--- config.mk ---
export PLATFORM = asap7
export DESIGN_NAME = vga_scan_gen
export DESIGN_NICKNAME = d
export VERILOG_FILES = /design/src/rtl/vga_timing_pkg.sv /design/src/rtl/sync_delay_line.sv /design/src/rtl/vga_scan_gen.sv
export SDC_FILE = /design/constraint.sdc
export NUM_CORES = 1
export LEC_CHECK = 0
export ABC_AREA = 1
export BUFFER_PORTS_ARGS = -buffer_cell BUFx2_ASAP7_75t_R
export CAP_MARGIN = 5
export CORE_MARGIN = 1
export CORE_UTILIZATION = 57
export CORNER = TC
export DETAILED_ROUTE_END_ITERATION = 6
export GPL_TIMING_DRIVEN = 0
export HOLD_SLACK_MARGIN = 15.0
export PLACE_DENSITY = 0.78
export SYNTH_ARGS = -nofsm -noshare
export SYNTH_HDL_FRONTEND = slang
export SYNTH_HIERARCHICAL = 1
export SYNTH_MINIMUM_KEEP_SIZE = 0
export SYNTH_SLANG_ARGS = --single-unit
export TNS_END_PERCENT = 50
--- constraint.sdc ---
# times in ps, capacitances in fF
create_clock -name clk -period 390 [get_ports clk]
set_clock_uncertainty 15 [all_clocks]
set_input_delay 58.5 -clock clk [delete_from_list [all_inputs] [get_ports clk]]
set_output_delay 58.5 -clock clk [all_outputs]
set_load 5 [all_outputs]
--- src/rtl/vga_timing_pkg.sv ---
// Raster timing constants and helpers shared by the scan generator.
// Defaults describe 800x600 at 72 Hz with a 50 MHz pixel rate.
package vga_timing_pkg;

    localparam int DEF_H_ACTIVE = 800;
    localparam int DEF_H_FP     = 56;
    localparam int DEF_H_SYNC   = 120;
    localparam int DEF_H_BP     = 64;
    localparam int DEF_V_ACTIVE = 600;
    localparam int DEF_V_FP     = 37;
    localparam int DEF_V_SYNC   = 6;
    localparam int DEF_V_BP     = 23;

    localparam int MAX_H_TOTAL = 2048;
    localparam int MAX_V_TOTAL = 1024;
    localparam int MAX_SYNC_DELAY = 4;

    function automatic int scan_total(input int active, input int fp, input int sync, input int bp);
        return active + fp + sync + bp;
    endfunction

    // First and last counter value of the sync pulse window.
    function automatic int sync_start(input int active, input int fp);
        return active + fp;
    endfunction

    function automatic int sync_end(input int active, input int fp, input int sync);
        return active + fp + sync - 1;
    endfunction

    localparam int DEF_H_TOTAL = scan_total(DEF_H_ACTIVE, DEF_H_FP, DEF_H_SYNC, DEF_H_BP);
    localparam int DEF_V_TOTAL = scan_total(DEF_V_ACTIVE, DEF_V_FP, DEF_V_SYNC, DEF_V_BP);

endpackage

--- src/rtl/sync_delay_line.sv ---
// Enabled shift register, DEPTH stages of W bits, loaded with FILL on reset.
// Latency DEPTH enabled steps (DEPTH=0 is a wire); holds whenever en_i is low.
module sync_delay_line #(
    parameter int           W     = 2,
    parameter int           DEPTH = 1,
    parameter logic [W-1:0] FILL  = '0
) (
    input  logic         clk,
    input  logic         rst,
    input  logic         en_i,
    input  logic [W-1:0] d_i,
    output logic [W-1:0] d_o
);

    generate
        if (DEPTH == 0) begin : g_wire
            logic unused_ok;
            assign unused_ok = ^{clk, rst, en_i};
            assign d_o = d_i;
        end else begin : g_shift
            logic [W-1:0] stage_q [DEPTH];

            always_ff @(posedge clk) begin
                if (!rst) begin
                    for (int i = 0; i < DEPTH; i++) stage_q[i] <= FILL;
                end else if (en_i) begin
                    stage_q[0] <= d_i;
                    for (int i = 1; i < DEPTH; i++) stage_q[i] <= stage_q[i-1];
                end
            end

            assign d_o = stage_q[DEPTH-1];
        end
    endgenerate

endmodule

--- src/rtl/vga_scan_gen.sv ---
// Raster scan generator: pixel coordinates, active flag, delayed syncs, frame strobes.
// Coordinates/active are combinational from the counters; syncs lag by SYNC_DELAY pixel steps.
module vga_scan_gen
    import vga_timing_pkg::*;
#(
    parameter int H_ACTIVE   = DEF_H_ACTIVE,
    parameter int H_FP       = DEF_H_FP,
    parameter int H_SYNC     = DEF_H_SYNC,
    parameter int H_BP       = DEF_H_BP,
    parameter int V_ACTIVE   = DEF_V_ACTIVE,
    parameter int V_FP       = DEF_V_FP,
    parameter int V_SYNC     = DEF_V_SYNC,
    parameter int V_BP       = DEF_V_BP,
    parameter bit SYNC_POL   = 1'b1,
    parameter int SYNC_DELAY = 1
) (
    input  logic        clk,
    input  logic        rst,
    input  logic        pix_en,
    output logic [10:0] x,
    output logic [9:0]  y,
    output logic        o_active,
    output logic        hsync,
    output logic        vsync,
    output logic        frame_start,
    output logic        vblank_start,
    output logic [7:0]  frame_cnt
);

    localparam int H_TOTAL = scan_total(H_ACTIVE, H_FP, H_SYNC, H_BP);
    localparam int V_TOTAL = scan_total(V_ACTIVE, V_FP, V_SYNC, V_BP);

    generate
        if (H_TOTAL > MAX_H_TOTAL || H_TOTAL < 1) begin : g_bad_h
            $error("vga_scan_gen: H_TOTAL out of range for an 11-bit counter");
        end
        if (V_TOTAL > MAX_V_TOTAL || V_TOTAL < 1) begin : g_bad_v
            $error("vga_scan_gen: V_TOTAL out of range for a 10-bit counter");
        end
        if (SYNC_DELAY > MAX_SYNC_DELAY || SYNC_DELAY < 0) begin : g_bad_dly
            $error("vga_scan_gen: SYNC_DELAY must be 0..4");
        end
    endgenerate

    localparam logic [10:0] H_LAST   = 11'(H_TOTAL - 1);
    localparam logic [9:0]  V_LAST   = 10'(V_TOTAL - 1);
    localparam logic [10:0] H_ACT    = 11'(H_ACTIVE);
    localparam logic [9:0]  V_ACT    = 10'(V_ACTIVE);
    localparam logic [10:0] HS_FIRST = 11'(sync_start(H_ACTIVE, H_FP));
    localparam logic [10:0] HS_LAST  = 11'(sync_end(H_ACTIVE, H_FP, H_SYNC));
    localparam logic [9:0]  VS_FIRST = 10'(sync_start(V_ACTIVE, V_FP));
    localparam logic [9:0]  VS_LAST  = 10'(sync_end(V_ACTIVE, V_FP, V_SYNC));

    logic        run_q;
    logic [10:0] hcnt_q, hcnt_d;
    logic [9:0]  vcnt_q, vcnt_d;
    logic        frame_start_q, frame_start_d;
    logic        vblank_start_q, vblank_start_d;
    logic [7:0]  frame_cnt_q, frame_cnt_d;

    always_comb begin
        hcnt_d         = hcnt_q;
        vcnt_d         = vcnt_q;
        frame_cnt_d    = frame_cnt_q;
        frame_start_d  = 1'b0;
        vblank_start_d = 1'b0;
        if (!run_q) begin
            // Leaving reset lands the raster on (0,0), which starts a frame.
            frame_start_d = 1'b1;
        end else if (pix_en) begin
            if (hcnt_q == H_LAST) begin
                hcnt_d = '0;
                if (vcnt_q == V_LAST) begin
                    vcnt_d        = '0;
                    frame_start_d = 1'b1;
                end else begin
                    vcnt_d = vcnt_q + 10'd1;
                end
                if (vcnt_d == V_ACT) begin
                    vblank_start_d = 1'b1;
                    frame_cnt_d    = frame_cnt_q + 8'd1;
                end
            end else begin
                hcnt_d = hcnt_q + 11'd1;
            end
        end
    end

    always_ff @(posedge clk) begin
        if (!rst) begin
            run_q          <= 1'b0;
            hcnt_q         <= '0;
            vcnt_q         <= '0;
            frame_start_q  <= 1'b0;
            vblank_start_q <= 1'b0;
            frame_cnt_q    <= '0;
        end else begin
            run_q          <= 1'b1;
            hcnt_q         <= hcnt_d;
            vcnt_q         <= vcnt_d;
            frame_start_q  <= frame_start_d;
            vblank_start_q <= vblank_start_d;
            frame_cnt_q    <= frame_cnt_d;
        end
    end

    logic       raw_h, raw_v;
    logic [1:0] sync_raw, sync_dly;

    assign raw_h = run_q && (hcnt_q >= HS_FIRST) && (hcnt_q <= HS_LAST);
    assign raw_v = run_q && (vcnt_q >= VS_FIRST) && (vcnt_q <= VS_LAST);
    // Map asserted/deasserted onto the configured pin polarity.
    assign sync_raw = {~(raw_h ^ SYNC_POL), ~(raw_v ^ SYNC_POL)};

    sync_delay_line #(
        .W     (2),
        .DEPTH (SYNC_DELAY),
        .FILL  ({2{~SYNC_POL}})
    ) u_sync_dly (
        .clk  (clk),
        .rst  (rst),
        .en_i (pix_en),
        .d_i  (sync_raw),
        .d_o  (sync_dly)
    );

    assign x            = hcnt_q;
    assign y            = vcnt_q;
    assign o_active     = run_q && (hcnt_q < H_ACT) && (vcnt_q < V_ACT);
    assign hsync        = sync_dly[1];
    assign vsync        = sync_dly[0];
    assign frame_start  = frame_start_q;
    assign vblank_start = vblank_start_q;
    assign frame_cnt    = frame_cnt_q;

endmodule

==> results.sh, run 1 <==
export IMPL_netlist_top_cell_by_area="DFFHQNx1"
export IMPL_drc_errors=0
export IMPL_end_kind="register"
export IMPL_area_growth_pct=18.2
export IMPL_drv_slew=0
export IMPL_via_count=2181
export IMPL_routed_wl_um=515
export IMPL_p_leak_nw=34.1
export IMPL_cts_made_buffers=5
export IMPL_r2r_setup_slack_ps=57
export IMPL_io_pins=37
export IMPL_die_x_um=9.38
export IMPL_syn_area_sq_um=31.0
export IMPL_ys_seq_area_share_pct=31.9
export IMPL_tightestPinTransition_ps=64.4
export IMPL_grt_pass1_vias=2047
export IMPL_cts_sinks=34
export IMPL_fp_row_count=27
export IMPL_drtIter0Drc=29
export IMPL_worstReg2RegEnd="frame_cnt[4]"
export IMPL_hold_violations=0
export IMPL_hold_path_class="primary input to register"
export IMPL_worstPathArrival_ps=361
export IMPL_rr_worst_depth=10
export IMPL_ys_ff_latch=34
export IMPL_crit_end="frame_cnt[4]"
export IMPL_yosys_warnings=33
export IMPL_whs_ps=22.5
export IMPL_wl_per_cell_um=1.46
export IMPL_ant_nets=0
export IMPL_drv_cap=0
export IMPL_synthArstFlopShare_pct=0
export IMPL_fin_crit_sh_pct=85.5
export IMPL_port_buffers=36
export IMPL_grt_pass1_wl_um=864
export IMPL_required_ps=418
export IMPL_first_pass_iters=4
export IMPL_fin_setup_tns_ps=0
export IMPL_fin_area_sq_um=36.7
export IMPL_cts_tree="built"
export IMPL_overflow=0
export IMPL_cp_start_kind="register"
export IMPL_outcome="finished, final reports clean"
export IMPL_final_fill_count=316
export IMPL_core_area_sq_um=53.5
export IMPL_grt_use_total_pct=7.52
export IMPL_fmax_mhz=3000
export IMPL_ctsResizeCount=0
export IMPL_vias_per_cell=6.20
export IMPL_post_cts_setup_buffers=0
export IMPL_min_period_ps=333
export IMPL_synth_area_per_cell_sq_um=0.123
export IMPL_synth_cells=252
export IMPL_slew_headroom_pct=79.9
export IMPL_vdd_ir_drop_max_mv=1.82
export IMPL_layout_nets=300
export IMPL_synth_top_cells_by_count="INVx1, DFFHQNx1, NAND2x1"
export IMPL_gp_congestion=0.526
export IMPL_die_height_um=9.38
export IMPL_synth_nets=255
export IMPL_cts_buffer_depth=2
export IMPL_yosys_top_cells_area="DFFHQNx1, INVx1, NAND2x1"
export IMPL_synth_most_common_cell="INVx1"
export IMPL_startpoint="y[0]"
export IMPL_cts_root_buf="BUFx2"
export IMPL_reg2reg_from="y[0]"
export IMPL_p_total_uw=218
export IMPL_p_per_area_nw_per_um2=5940
export IMPL_worstPathMaxFanout=6
export IMPL_die_area_sq_um=88.0
export IMPL_crit_type="register to register"
export IMPL_grt_max_degree=13
export IMPL_synth_top_cell_area_share_pct=31.9
export IMPL_dpl_hpwl_um=417
export IMPL_setup_viol=0
export IMPL_clk_latency_ps=53
export IMPL_htree_levels=2
export IMPL_num_antenna_cells=0
export IMPL_cts_hold_buffers=2
export IMPL_placed_area_sq_um=35.2
export IMPL_rsz0062_at_grt="false"
export IMPL_synth_cell_types=31
export IMPL_drive_gt1_share_pct=36.6
export IMPL_ys_flop_type="DFFHQNx1"
export IMPL_clkSlewWorstSetupHoldPaths_ps=36
export IMPL_start_util_pct=58.0
## where the power goes
group          switching, mW  internal (mW)
clock                 0.0393         0.0648
sequential          0.000634          0.103
combinational        0.00665        0.00381
## routing by layer
layer / GRT usage [%] / vias to the layer above / wire length, um
M3: 14.9 / 108 / 249
M6: 0 / 0 / 0
M7: 0 / - / 0
M4: 2.86 / 23 / 45
M1: - / 899 / -
M2: 16.3 / 1151 / 202
M5: 2.45 / 0 / 18
## worst max-delay path, cell delays in order, from the launching register on
cell and delay, ps:
DFFHQNx1 78, NOR2x2 32, NAND2x2 30, NOR2x2 21, AOI21x1 20, NOR2x2 17
NAND2x2 27, INVx4 14, NAND3x2 31, OAI21x1 20, NOR2x2 12
## cells by family (layout without fill, tap and decap cells)
| family | after synthesis | in the layout | synth area share (%) |
|---|---|---|---|
| and+or+nand+nor | 108 | 108 | 39.4 |
| DFF | 34 | 34 | 31.9 |
| xor gates and xnor gates | 7 | 7 | 3.62 |
| AOI/OAI and AO/OA | 45 | 45 | 15.6 |
| buffers and inverters | 58 | 104 | 9.49 |
## flip-flops by register name (all words and copies together), names as in the netlist
register                    cells
frame_cnt                       8
frame_start                     1
run_q                           1
u_sync_dly/g_shift.stage_q      2
vblank_start                    1
x                              11
y                              10
## through the flow
step / util, % / setup WS [ps] / instances
2_1_floorplan: - / 73.4 / 252
3_3_place_gp: 65.8 / 59.8 / 342
3_5_place_dp: 65.8 / 58.3 / 342
4_1_cts: 68.5 / 56.3 / 352
5_1_grt: 68.5 / 43.2 / 352
6_report: 68.5 / 56.5 / 352
## area by class of cell
class | count | area (sq um) | share of cell area [%]
multi-input combinational | 160 | 18.2 | 49.5
sequential | 34 | 9.91 | 27.0
timing repair buffer | 38 | 2.77 | 7.55
inverter | 54 | 2.55 | 6.95
tap | 54 | 1.57 | 4.29
clock buffer | 7 | 1.24 | 3.38
buffer | 4 | 0.394 | 1.07
clock inverter | 1 | 0.0729 | 0.199
## cells in the final DEF, fill, tap and decap left out
| master | n |
|---|---|
| AND2x2 | 9 |
| AO21x1 | 11 |
| OAI21x1 | 10 |
| INVx3 | 1 |
| INVx1 | 43 |
| NAND2x1 | 21 |
| AND4x1 | 2 |
| BUFx3 | 2 |
| OR4x1 | 2 |
| BUFx24 | 2 |
| OA211x2 | 2 |
| OA21x2 | 8 |
| NOR2x2 | 12 |
| INVx4 | 1 |
| AO32x1 | 7 |
| DFFHQNx1 | 34 |
| NAND3x1 | 6 |
| NOR3x2 | 2 |
| AO22x1 | 2 |
| NOR2x1 | 20 |
| OR3x1 | 7 |
| XOR2x2 | 7 |
| AOI21x1 | 5 |
| BUFx2 | 44 |
| NOR3x1 | 4 |
| BUFx6f | 1 |
| NAND2x2 | 5 |
| AND2x4 | 1 |
| NAND3x2 | 2 |
| OR5x1 | 1 |
| AND3x1 | 11 |
| AND5x1 | 3 |
| INVx2 | 10 |
## how the worst min path moves through the flow
stage | startpoint | end | depth (start not counted)
after global routing | pix_en | u_sync_dly/g_shift.stage_q[0][0] | 3
after detailed placement | frame_cnt[6] | frame_cnt[6] | 1
after global placement | frame_cnt[6] | frame_cnt[6] | 1
after floorplan | rst | run_q | 0
final | pix_en | u_sync_dly/g_shift.stage_q[0][0] | 3
after CTS | pix_en | u_sync_dly/g_shift.stage_q[0][0] | 3
(Power assumes the default switching activity.)
==> run 2, diff against run 1 <==
--- a/config.mk
+++ b/config.mk
@@ -11,6 +11,7 @@
 export CORE_MARGIN = 1
 export CORE_UTILIZATION = 57
 export CORNER = TC
+export CTS_BUF_LIST = BUFx4_ASAP7_75t_R BUFx8_ASAP7_75t_R BUFx16f_ASAP7_75t_R
 export DETAILED_ROUTE_END_ITERATION = 6
 export GPL_TIMING_DRIVEN = 0
 export HOLD_SLACK_MARGIN = 15.0
==> run 2 against run 1 <==
Via count is essentially flat. Register-to-register slack better by 2 ps. Wire length increased by 0.58%. Sequential share of layout area increased by 0.065 points. Combinational power about the same. Design area down 0.24%. Sequential cell count did not move. Die area unchanged. Critical path depth unchanged. Critical endpoint unchanged. Total power fell by 2.6%. Hold slack better by 2.0 ps.
==> results.sh, run 2 (synthesis gave the netlist of run 1 again) <==
export IMPL_outcome="finished, final reports clean"
export IMPL_layout_nets=300
export IMPL_crit_path_max_incr_delay_ps=74
export IMPL_start_util_pct=58.0
export IMPL_crit_type="register to register"
export IMPL_core_area_sq_um=53.5
export IMPL_fmax_mhz=3020
export IMPL_area_growth_pct=17.9
export IMPL_startpoint="y[0]"
export IMPL_drc_errors=0
export IMPL_port_buffers=36
export IMPL_final_util_pct=68.4
export IMPL_crit_chain="NOR2x2 > NAND2x2 > NOR2x2 > AOI21x1 > NOR2x2 > NAND2x2 > INVx4 > NAND3x2 > OAI21x1 > NOR2x2"
export IMPL_slew_headroom_pct=80.0
export IMPL_overflow=0
export IMPL_reg2reg_from="y[0]"
export IMPL_die_area_sq_um=88.0
export IMPL_hold_path_class="primary input to register"
export IMPL_p_per_area_nw_per_um2=5800
export IMPL_cp_start_kind="register"
export IMPL_whs_ps=24.5
export IMPL_worstHoldStart="pix_en"
export IMPL_placed_area_sq_um=35.2
export IMPL_drv_slew=0
export IMPL_grt_use_total_pct=7.55
export IMPL_grt_pass1_wl_um=866
export IMPL_tightestPinTransition_ps=64.1
export IMPL_post_cts_setup_buffers=0
export IMPL_via_count=2180
export IMPL_drv_cap=0
export IMPL_vdd_ir_drop_max_mv=1.66
export IMPL_cts_made_buffers=5
export IMPL_htree_levels=2
export IMPL_routed_wl_um=518
export IMPL_final_common_cell="INVx1"
export IMPL_required_ps=420
export IMPL_wl_per_cell_um=1.47
export IMPL_worstPathMaxFanout=6
export IMPL_cts_root_buf="BUFx4"
export IMPL_first_pass_iters=4
export IMPL_p_leak_nw=34.0
export IMPL_min_period_ps=331
export IMPL_grt_max_degree=13
export IMPL_crit_path_top_delay_cell="DFFHQNx1"
export IMPL_cts_hold_buffers=2
export IMPL_clkSlewWorstSetupHoldPaths_ps=24
export IMPL_num_antenna_cells=0
export IMPL_cts_tree="built"
export IMPL_hold_violations=0
export IMPL_drive_gt1_share_pct=36.6
export IMPL_ant_nets=0
export IMPL_rsz0062_at_grt="false"
export IMPL_largest_reg_flops=11
export IMPL_setup_viol=0
export IMPL_die_x_um=9.38
export IMPL_cts_buffer_depth=2
export IMPL_ctsResizeCount=0
export IMPL_vias_per_cell=6.19
export IMPL_gp_congestion=0.526
export IMPL_io_pins=37
export IMPL_fin_area_sq_um=36.6
export IMPL_fin_crit_sh_pct=84.9
export IMPL_fin_setup_tns_ps=0
export IMPL_worstPathArrival_ps=361
export IMPL_final_cell_mix="INVx1, BUFx2, DFFHQNx1"
export IMPL_fp_row_count=27
export IMPL_grt_pass1_vias=2048
export IMPL_drtIter0Drc=19
export IMPL_die_height_um=9.38
export IMPL_r2r_setup_slack_ps=59
export IMPL_end_kind="register"
export IMPL_dpl_hpwl_um=417
export IMPL_cts_sinks=34
export IMPL_clk_latency_ps=56
export IMPL_cpMostUsedCell="NOR2x2"
==> run 2: changes by cell type in the layout (fill, tap and decap cells not counted) <==
cell     change
BUFx4        +5
BUFx2        -5
BUFx24       -2
BUFx16f      +2
==> run 2: cell type report <==
class	instances	area (sq um)
Clock buffer	7	1.15
Inverter	54	2.55
Timing Repair Buffer	38	2.77
Clock inverter	1	0.0729
Multi-Input combinational cell	160	18.2
Sequential cell	34	9.91
Fill cell	315	16.9
Tap cell	54	1.57
Buffer	4	0.394
==> run 2: worst max-delay path, delay by kind of cell (launching register included) <==
| family | cells | cell delay (ps) |
|---|---|---|
| AND/OR/NAND/NOR | 7 | 172 |
| flip-flops | 1 | 74 |
| AO/OA/AOI/OAI | 2 | 40 |
| buffers and inverters | 1 | 13 |
==> run 2: per-stage QoR <==
step	total power, mW	setup slack (ps)	std cells
after floorplan	0.116	73.4	252
after global placement	0.118	59.8	342
after detailed placement	0.118	58.3	342
after CTS	0.213	58.7	352
after global routing	0.216	46.8	352
final	0.212	58.8	352
==> run 2: final timing paths <==
| path | endpoint | cells after the start |
|---|---|---|
| worst max-delay path | frame_cnt[4] | 10 |
| worst min-delay path | u_sync_dly/g_shift.stage_q[0][0] | 3 |
| worst max register to register | frame_cnt[4] | 10 |
| worst min register to register | frame_cnt[6] | 1 |
==> run 2: per-layer routing <==
layer	track usage (%)	routed length, um
M2	16.4	206
M3	15.0	251
M4	2.86	42
M5	2.45	18
M6	0	0
M7	0	0
==> run 2: where the power goes <==
| part | total [mW] | internal [mW] | switching, mW |
|---|---|---|---|
| clock | 0.0983 | 0.0588 | 0.0395 |
| combinational | 0.0105 | 0.00381 | 0.00664 |
| sequential | 0.104 | 0.103 | 0.000635 |
| total | 0.212 | 0.166 | 0.0468 |
